<file path="src/rtl/ro_scan_counter.sv">
// ro_scan_counter: steps the six-input RO mux through its channels, waits a
// settle interval, counts RO rising edges over a programmable window and hands
// each count out on a valid/ready result port.
// Optional feature macro: RO_SCAN_MASK_EN adds CH_MASK (per-channel enable,
// latched on START); without it all six channels are scanned.
//
// Result handshake: RESULT/RESULT_CH are presented with RESULT_VALID=1 and
// held unchanged until a rising CLK edge sees RESULT_VALID=1 and
// RESULT_READY=1; that edge is the transfer, and RESULT_VALID drops after it
// unless another result is already due (it never is: a new count needs at
// least SETTLE+1 further cycles).
module ro_scan_counter #(
    parameter int CNT_W  = 16,
    parameter int WIN_W  = 16,
    parameter int SETTLE = 4
) (
    input  logic             CLK,
    input  logic             RST_N,
    input  logic             START,
    input  logic [WIN_W-1:0] WINDOW,
    input  logic             RO_OUT,
    output logic [3:1]       S,
    output logic [CNT_W-1:0] RESULT,
    output logic [2:0]       RESULT_CH,
    output logic             RESULT_VALID,
    input  logic             RESULT_READY,
    output logic             BUSY,
    output logic             DONE
`ifdef RO_SCAN_MASK_EN
    ,
    input  logic [5:0]       CH_MASK
`endif
);

    // Timer must hold both the window length and the settle count.
    localparam int TMR_W = (WIN_W > $clog2(SETTLE + 1)) ? WIN_W : $clog2(SETTLE + 1);
    localparam logic [TMR_W-1:0] SET_LAST = TMR_W'(SETTLE - 1);

    typedef enum logic [2:0] {
        ST_IDLE,
        ST_SETTLE,
        ST_COUNT,
        ST_REPORT,
        ST_DRAIN
    } state_t;

    state_t             state;
    logic [2:0]         ch;
    logic [TMR_W-1:0]   tmr;
    logic [WIN_W-1:0]   win_last;
    logic [CNT_W-1:0]   cnt;
    logic [CNT_W-1:0]   cnt_next;
    logic               sync1;
    logic               sync2;
    logic               hist;
    logic               rise;
    logic [5:0]         mask_q;
    logic [5:0]         start_mask;
    logic [3:0]         first_idle;
    logic [3:0]         next_ch;

    // Lowest enabled channel at or above 'from'; bit 3 flags that one exists.
    function automatic logic [3:0] first_from(input logic [5:0] m, input logic [2:0] from);
        logic [3:0] r;
        r = 4'b0000;
        for (int k = 5; k >= 0; k--) begin
            if (m[k] && (3'(k) >= from)) r = {1'b1, 3'(k)};
        end
        return r;
    endfunction

    // Mux select code: RO0=111 down to RO5=010.
    function automatic logic [2:0] sel_code(input logic [2:0] c);
        return 3'd7 - c;
    endfunction

`ifdef RO_SCAN_MASK_EN
    assign start_mask = CH_MASK;
`else
    assign start_mask = 6'b111111;
    assign mask_q     = 6'b111111;
`endif

    assign rise       = sync2 & ~hist;
    assign cnt_next   = (rise && (cnt != {CNT_W{1'b1}})) ? cnt + 1'b1 : cnt;
    assign first_idle = first_from(start_mask, 3'd0);
    assign next_ch    = first_from(mask_q, ch + 3'd1);

    // RO synchronizer and edge history; free-running in every state.
    always_ff @(posedge CLK) begin
        if (!RST_N) begin
            sync1 <= 1'b0;
            sync2 <= 1'b0;
            hist  <= 1'b0;
        end else begin
            sync1 <= RO_OUT;
            sync2 <= sync1;
            hist  <= sync2;
        end
    end

    // Scan FSM with registered select, counter and result outputs.
    always_ff @(posedge CLK) begin
        if (!RST_N) begin
            state        <= ST_IDLE;
            ch           <= 3'd0;
            tmr          <= '0;
            win_last     <= '0;
            cnt          <= '0;
            S            <= 3'b000;
            RESULT       <= '0;
            RESULT_CH    <= 3'd0;
            RESULT_VALID <= 1'b0;
            BUSY         <= 1'b0;
            DONE         <= 1'b0;
`ifdef RO_SCAN_MASK_EN
            mask_q       <= 6'b000000;
`endif
        end else begin
            DONE <= 1'b0;
            case (state)
                ST_IDLE: begin
                    if (START) begin
                        // A zero window is stretched to one cycle.
                        win_last <= (WINDOW == '0) ? '0 : WINDOW - 1'b1;
                        tmr      <= '0;
                        BUSY     <= 1'b1;
`ifdef RO_SCAN_MASK_EN
                        mask_q   <= CH_MASK;
`endif
                        if (first_idle[3]) begin
                            ch    <= first_idle[2:0];
                            S     <= sel_code(first_idle[2:0]);
                            state <= ST_SETTLE;
                        end else begin
                            state <= ST_DRAIN;
                        end
                    end
                end
                ST_SETTLE: begin
                    if (tmr == SET_LAST) begin
                        tmr   <= '0;
                        cnt   <= '0;
                        state <= ST_COUNT;
                    end else begin
                        tmr <= tmr + 1'b1;
                    end
                end
                ST_COUNT: begin
                    // An edge on the final window cycle still lands in RESULT.
                    cnt <= cnt_next;
                    if (tmr == TMR_W'(win_last)) begin
                        RESULT       <= cnt_next;
                        RESULT_CH    <= ch;
                        RESULT_VALID <= 1'b1;
                        state        <= ST_REPORT;
                    end else begin
                        tmr <= tmr + 1'b1;
                    end
                end
                ST_REPORT: begin
                    if (RESULT_READY) begin
                        RESULT_VALID <= 1'b0;
                        tmr          <= '0;
                        if (next_ch[3]) begin
                            ch    <= next_ch[2:0];
                            S     <= sel_code(next_ch[2:0]);
                            state <= ST_SETTLE;
                        end else begin
                            S     <= 3'b000;
                            BUSY  <= 1'b0;
                            DONE  <= 1'b1;
                            state <= ST_IDLE;
                        end
                    end
                end
                ST_DRAIN: begin
                    // Empty mask: one busy cycle, then finish with no results.
                    BUSY  <= 1'b0;
                    DONE  <= 1'b1;
                    state <= ST_IDLE;
                end
                default: state <= ST_IDLE;
            endcase
        end
    end

endmodule

</file>
<file path="config.mk">
export PLATFORM = ihp-sg13g2
export DESIGN_NAME = ro_scan_counter
export DESIGN_NICKNAME = d
export VERILOG_FILES = /design/src/rtl/ro_scan_counter.sv
export SDC_FILE = /design/constraint.sdc
export NUM_CORES = 1
export LEC_CHECK = 0
export ABC_CLOCK_PERIOD_IN_PS = 1800
export CORE_AREA = 18 18 190 193
export DETAILED_ROUTE_END_ITERATION = 12
export DIE_AREA = 0 0 208 211
export DONT_BUFFER_PORTS = 1
export PLACE_DENSITY = 0.51
export SYNTH_ARGS = -nofsm -noshare
export SYNTH_HDL_FRONTEND = slang
export SYNTH_SLANG_ARGS = --single-unit
</file>
<file path="constraint.sdc">
create_clock -name CLK -period 1.8 [get_ports CLK]
set_input_delay 0.45 -clock CLK [delete_from_list [all_inputs] [get_ports CLK]]
set_output_delay 0.45 -clock CLK [all_outputs]
set_load 0.05 [all_outputs]
</file>
==> results.md, run 1 <==
* Outcome: complete, but fails checks
* Violated checks: max-fanout violations
* Worst vdd rail ir drop at 7410 uV
* Most frequent cells in the layout: dfrbpq_1, tiehi, a21oi_1
* RSZ-0062 raised after global routing: no
* Portion of the clock cycle consumed by the worst path in the final layout at 0.849
* Reported max-cap violation count at 0
* Overflow after GRT at 0
* Pins over their fanout limit at 1
* Filler Cell Count at 1978
* Crit path setup slack, layout at 0.271 ns
* CTS HTree Levels at 4
* Sinks on Clock Net at 81
* Setup slack of the most critical reg-to-reg path at 0.27 ns
* Sequential cell area at 3970 sq um
* Maximum fanout along the worst path at 8
* Final wirelength at 15.5 mm
* Post-CTS Hold Buffers at 0
* Area taken by multi-input logic gates at 4100 sq um
* Core box area at 29800 sq um
* Timing-limited maximum frequency at 654 MHz
* Average cell area after synthesis at 15.7 sq um
* Fin crit period at 1.53 ns
* Number of antenna violations at the first check in global routing at 0
* Final setup viols at 0
* Global-route Metal3 utilization at 0.0850
* Worst Clk Skew at 0.00421 ns
* Placer's final routability congestion estimate at 0.522
* Net count, final at 666
* Maximum number of pins on one net before global-route repair at 20
* Max_slew headroom at 0.844
* Number of diodes added for antenna fixing at 0
* Crit path capture type: flop
* Vias in the first global route at 3961
* Clock Latency Late Sink at 0.30 ns
* DRC at 0
* Required time of the worst setup path at 1.97 ns
* Total die area at 43900 sq um
* Pins Over Slew Limit at 0
* Total standard cell area after synthesis at 8690 sq um
* Share of cells above drive strength 1 at 0.0426
* Height of the die at 211 um
* Root Buffer Master: buf_8
* Number of flip-flops and latches in the synthesized netlist at 81
* N_taps at 0
* Total power density per cell area at 468 nW/um^2
* Arrival time reported for the critical path endpoint at 1.70 ns
* TritonCTS clock tree: built
* Reg clk slew, reported paths at 0.03 ns
* Worst slack at placement at 0.176 ns
* Transition time at the pin with the least slew margin at 0.391 ns
* Cell variety after synth at 39
* GRT Resource Usage Total at 0.0494
* Total Neg Setup Slack at 0 ns
* Area growth from synthesis to layout at 13.8%
* Via-per-instance ratio at 5.85
* Detailed-placement wirelength estimate at 12.0 mm
* Overall via count from detail_route at 3849
* Top Usage Layer GRT: Metal2
* Critical Setup Path Class: flop to flop
* First-pass GRT wire length at 24.9 mm
* Most used DFF post-synth: dfrbpq_1
* TritonRoute pass-1 iters at 4
* Worst Hold Class: primary input to flop
* Horiz. Die Dim at 208 um
* Global routing Metal2 resource utilization at 0.114
* DRC marker count from the first detailed-route iteration at 128
* Effective utilization at floorplan at 0.291
* Final hold violations at 0
* IO Count at 46
* I/O Buffers at 0
* CTS buffer count at 17
* Post-detailed-route count of antenna-violating nets at 0
* Leakage Power at 1280 nW
* Worst-case clock buffer depth at 2
* Number of post-CTS setup repair buffers at 0
* Cells resized by post-CTS repair at 0
* Portion of the post-synthesis area used by sequential elements at 0.457
* FP Rows at 46
* Global-route track usage on Metal4 at 0.000793
* Startpoint Class: flop
* Average wire per standard cell at 23.5 um
* Yosys warning total at 1
* Post-synthesis instance total at 552
synth_stat cells (4+ instances only):
cell | instances | share of area
dfrbpq_1 | 81 | 0.46
a21oi_1 | 64 | 0.067
nor2_1 | 50 | 0.042
o21ai_1 | 48 | 0.050
xnor2_1 | 31 | 0.052
nand2_1 | 30 | 0.025
and2_1 | 27 | 0.028
nor3_1 | 26 | 0.027
buf_1 | 23 | 0.019
nand2b_1 | 17 | 0.018
nand3_1 | 17 | 0.018
nand4_1 | 17 | 0.021
or3_1 | 12 | 0.018
buf_4 | 11 | 0.018
nand3b_1 | 11 | 0.016
buf_2 | 10 | 0.010
inv_1 | 10 | 0.0063
xor2_1 | 10 | 0.017
nor4_1 | 9 | 0.011
nor2b_1 | 7 | 0.0073
buf_8 | 5 | 0.014
and3_1 | 4 | 0.0058
and4_1 | 4 | 0.0067
or4_1 | 4 | 0.0067
worst max-delay path: stages, from the launching register on:
cell	delay (ns)
dfrbpq_1	0.19
buf_1	0.18
and4_1	0.26
nand3_1	0.18
nor2_2	0.16
nand4_1	0.18
or3_1	0.18
a21oi_1	0.07
registers in the layout (all words and copies together) (netlist names), 2 cells and up:
| register | flops |
|---|---|
| tmr | 16 |
| cnt | 16 |
| RESULT | 16 |
| RESULT_CH | 3 |
| win_last | 16 |
| ch | 3 |
| state | 2 |
| S | 3 |
cell families after synthesis:
| group | synth area share |
|---|---|
| XOR/XNOR | 0.0685 |
| buffers and inverters | 0.0704 |
| AO/OA/AOI/OAI | 0.130 |
| other | 0.000836 |
| multiplexers | 0.00856 |
| flip-flops | 0.457 |
| AND/OR/NAND/NOR | 0.265 |
power by group:
group	switching (mW)	total [mW]	internal, mW
registers	0.0287	2.51	2.48
logic	0.0942	0.146	0.0513
clock network	0.617	1.97	1.35
final cells by class:
| class | instances | share of cell area |
|---|---|---|
| timing repair buffer | 44 | 0.0343 |
| clock inverter | 15 | 0.00826 |
| sequential | 81 | 0.401 |
| multi-input combinational | 409 | 0.415 |
| clock buffer | 17 | 0.0758 |
| tie | 81 | 0.0595 |
| inverter | 11 | 0.00624 |
final timing paths:
| check | from | to | cells past startpoint |
|---|---|---|---|
| setup / recovery | tmr[0] | tmr[15] | 7 |
| hold / removal | RST_N | cnt[0] | 2 |
| setup reg to reg | tmr[0] | tmr[15] | 7 |
| hold reg to reg | sync1 | sync2 | 1 |
per-stage QoR:
step,instance area (sq um),std cells,util,hold WS [ns],power [mW]
after floorplan,9270,632,-,0.249,2.64
after global placement,9060,626,0.304,0.257,2.67
after detailed placement,9060,626,0.304,0.255,2.67
after CTS,9890,658,0.332,0.227,4.68
after global routing,9890,658,0.332,0.214,4.77
final,9890,658,0.332,0.242,4.62
routing by layer:
metal / wire [um] / up-vias
Metal1: - / 2102
Metal2: 8160 / 1717
Metal3: 7190 / 30
Metal4: 151 / 0
Metal5: 0 / -
(Power assumes the default switching activity.)
==> run 2, diff against run 1 <==
ABC_CLOCK_PERIOD_IN_PS = 1250   (was 1800)
PLACE_DENSITY = 0.52   (was 0.51)
clock period = 1.25 ns   (was 1.8 ns; I/O delays follow)
==> run 2 against run 1 <==
Effect of this change:
- the run ends with max-fanout violations, negative setup slack unresolved
- core utilization rose by 4.8 points
- wire length rose by 9.2%
- non-clock buffer count rose by 111
- sequential share of layout area fell by 4.8 points
- die area did not move
- sequential power rose by 44%
- critical path depth rose by 1
- flip-flop and latch count did not move
- setup slack got worse by 0.36 ns
- largest cell class unchanged
- final area rose by 15%
- clock power rose by 45%
==> results.md, run 2 (synthesized netlist as in run 1, its figures left out) <==
* Total power of the final layout at 6.73 mW
* Pins over their fanout limit at 1
* Clock Latency Late Sink at 0.30 ns
* DRC marker count from the first detailed-route iteration at 207
* Leakage Power at 1210 nW
* Arrival time reported for the critical path endpoint at 1.52 ns
* GRT Resource Usage Total at 0.0528
* Final setup viols at 40
* Worst vdd rail ir drop at 26600 uV
* RSZ-0062 raised after global routing: yes
* Final hold violations at 0
* Total Neg Setup Slack at -1.87 ns
* Reported max-cap violation count at 0
* Overflow after GRT at 0
* IO Count at 46
* Startpoint Class: flop
* Crit path setup slack, layout at -0.0931 ns
* Reg clk slew, reported paths at 0.03 ns
* Sinks on Clock Net at 81
* TritonRoute pass-1 iters at 4
* Via-per-instance ratio at 5.57
* Net count, final at 777
* N_taps at 0
* Post-detailed-route count of antenna-violating nets at 0
* Max_slew headroom at 0.887
* First-pass GRT wire length at 26.8 mm
* Required time of the worst setup path at 1.42 ns
* Portion of the clock cycle consumed by the worst path in the final layout at 1.07
* Number of diodes added for antenna fixing at 0
* TritonCTS clock tree: built
* Detailed-placement wirelength estimate at 12.9 mm
* Post-layout instance area at 11300 sq um
* Total die area at 43900 sq um
* Average wire per standard cell at 22.0 um
* Outcome: complete, but fails checks
* DRC at 0
* Area of placed instances at 9850 sq um
* Area growth from synthesis to layout at 30.4%
* CTS buffer count at 17
* Most frequent standard cell in the layout excluding fill and tap cells: buf_1
* I/O Buffers at 0
* Placer's final routability congestion estimate at 0.522
* Critical Setup Path Class: flop to flop
* Effective utilization at floorplan at 0.291
* Transition time at the pin with the least slew margin at 0.282 ns
* Share of cells above drive strength 1 at 0.174
* Total power density per cell area at 595 nW/um^2
* Maximum number of pins on one net before global-route repair at 20
* FP Rows at 46
* Core box area at 29800 sq um
* Number of antenna violations at the first check in global routing at 0
* Maximum fanout along the worst path at 5
* Final wirelength at 16.9 mm
* Overall via count from detail_route at 4281
* Crit path capture type: flop
* Horiz. Die Dim at 208 um
* Pins Over Slew Limit at 0
* Timing-limited maximum frequency at 745 MHz
* Worst-case clock buffer depth at 2
* CTS HTree Levels at 4
* Root Buffer Master: buf_8
* Post-CTS Hold Buffers at 0
* Height of the die at 211 um
* Fin crit period at 1.34 ns
* Worst Hold Class: primary input to flop
* Vias in the first global route at 4346
* Worst Clk Skew at 0.00648 ns
* Violated checks: max-fanout violations, negative setup slack
* Most frequent cells in the layout: buf_1, tiehi, dfrbpq_1
## run 2: changes by cell type in the layout (fill, tap and decap cells not counted), moves of 7 or more
cell	previous run	this run
buf_1	41	100
buf_2	2	29
dfrbpq_1	81	63
dfrbpq_2	0	18
buf_8	2	18
buf_4	0	8
a21oi_1	64	57
a21oi_2	1	8
nand2_1	30	23
nand2_2	0	7
nor2_1	50	43
nor2_2	1	8
## run 2: final timing paths
kind	from	to	slack [ns]	depth (start not counted)
max reg2reg	tmr[2]	tmr[15]	-0.09	8
max	tmr[2]	tmr[15]	-0.09	8
min	RO_OUT	sync1	0.1	1
min reg2reg	sync1	sync2	0.26	1
## run 2: critical path, cell delays in order, from the launching register on
cell	delay, ns
dfrbpq_2	0.19
buf_1	0.08
buf_2	0.08
and4_1	0.18
nand3_1	0.12
nor2_2	0.14
nand4_1	0.18
or3_1	0.18
a21oi_1	0.07
## run 2: repair_timing
item | in CTS | in global routing
resized for setup | 46 | 44
endpoints found under the setup margin | 51 | 57
setup buffers | 9 | 13
pin swaps | 32 | 64
## run 2: stage by stage
step | setup WS (ns) | hold slack, ns | instances | utilization
2_1_floorplan | -0.0765 | 0.249 | 632 | -
3_3_place_gp | -0.155 | 0.253 | 715 | 0.331
3_5_place_dp | -0.180 | 0.255 | 715 | 0.331
4_1_cts | -0.110 | 0.0795 | 756 | 0.370
5_1_grt | -0.189 | 0.0711 | 769 | 0.380
6_report | -0.0931 | 0.0989 | 769 | 0.380
## run 2: layer usage
metal,vias up,part of all wire,wire length (um),GRT usage
Metal1,2316,-,-,-
Metal2,1925,0.53,9000,0.125
Metal4,0,0.011,185,0
Metal3,40,0.46,7720,0.0892
Metal5,-,0,0,0
## run 2: power breakdown
group,internal (mW),switching [mW]
Combinational,0.121,0.154
Sequential,3.57,0.0395
Clock,1.95,0.893
Total,5.65,1.09
## run 2: area by class of cell
type / instances / area, sq um
fillers: 1899 / 18500
multi-input cells: 409 / 4280
flip-flops and latches: 81 / 4000
repair buffers: 155 / 1550
clock buffers: 17 / 749
tie cells: 81 / 588
clock inverters: 15 / 81.6
inverters: 11 / 67.1
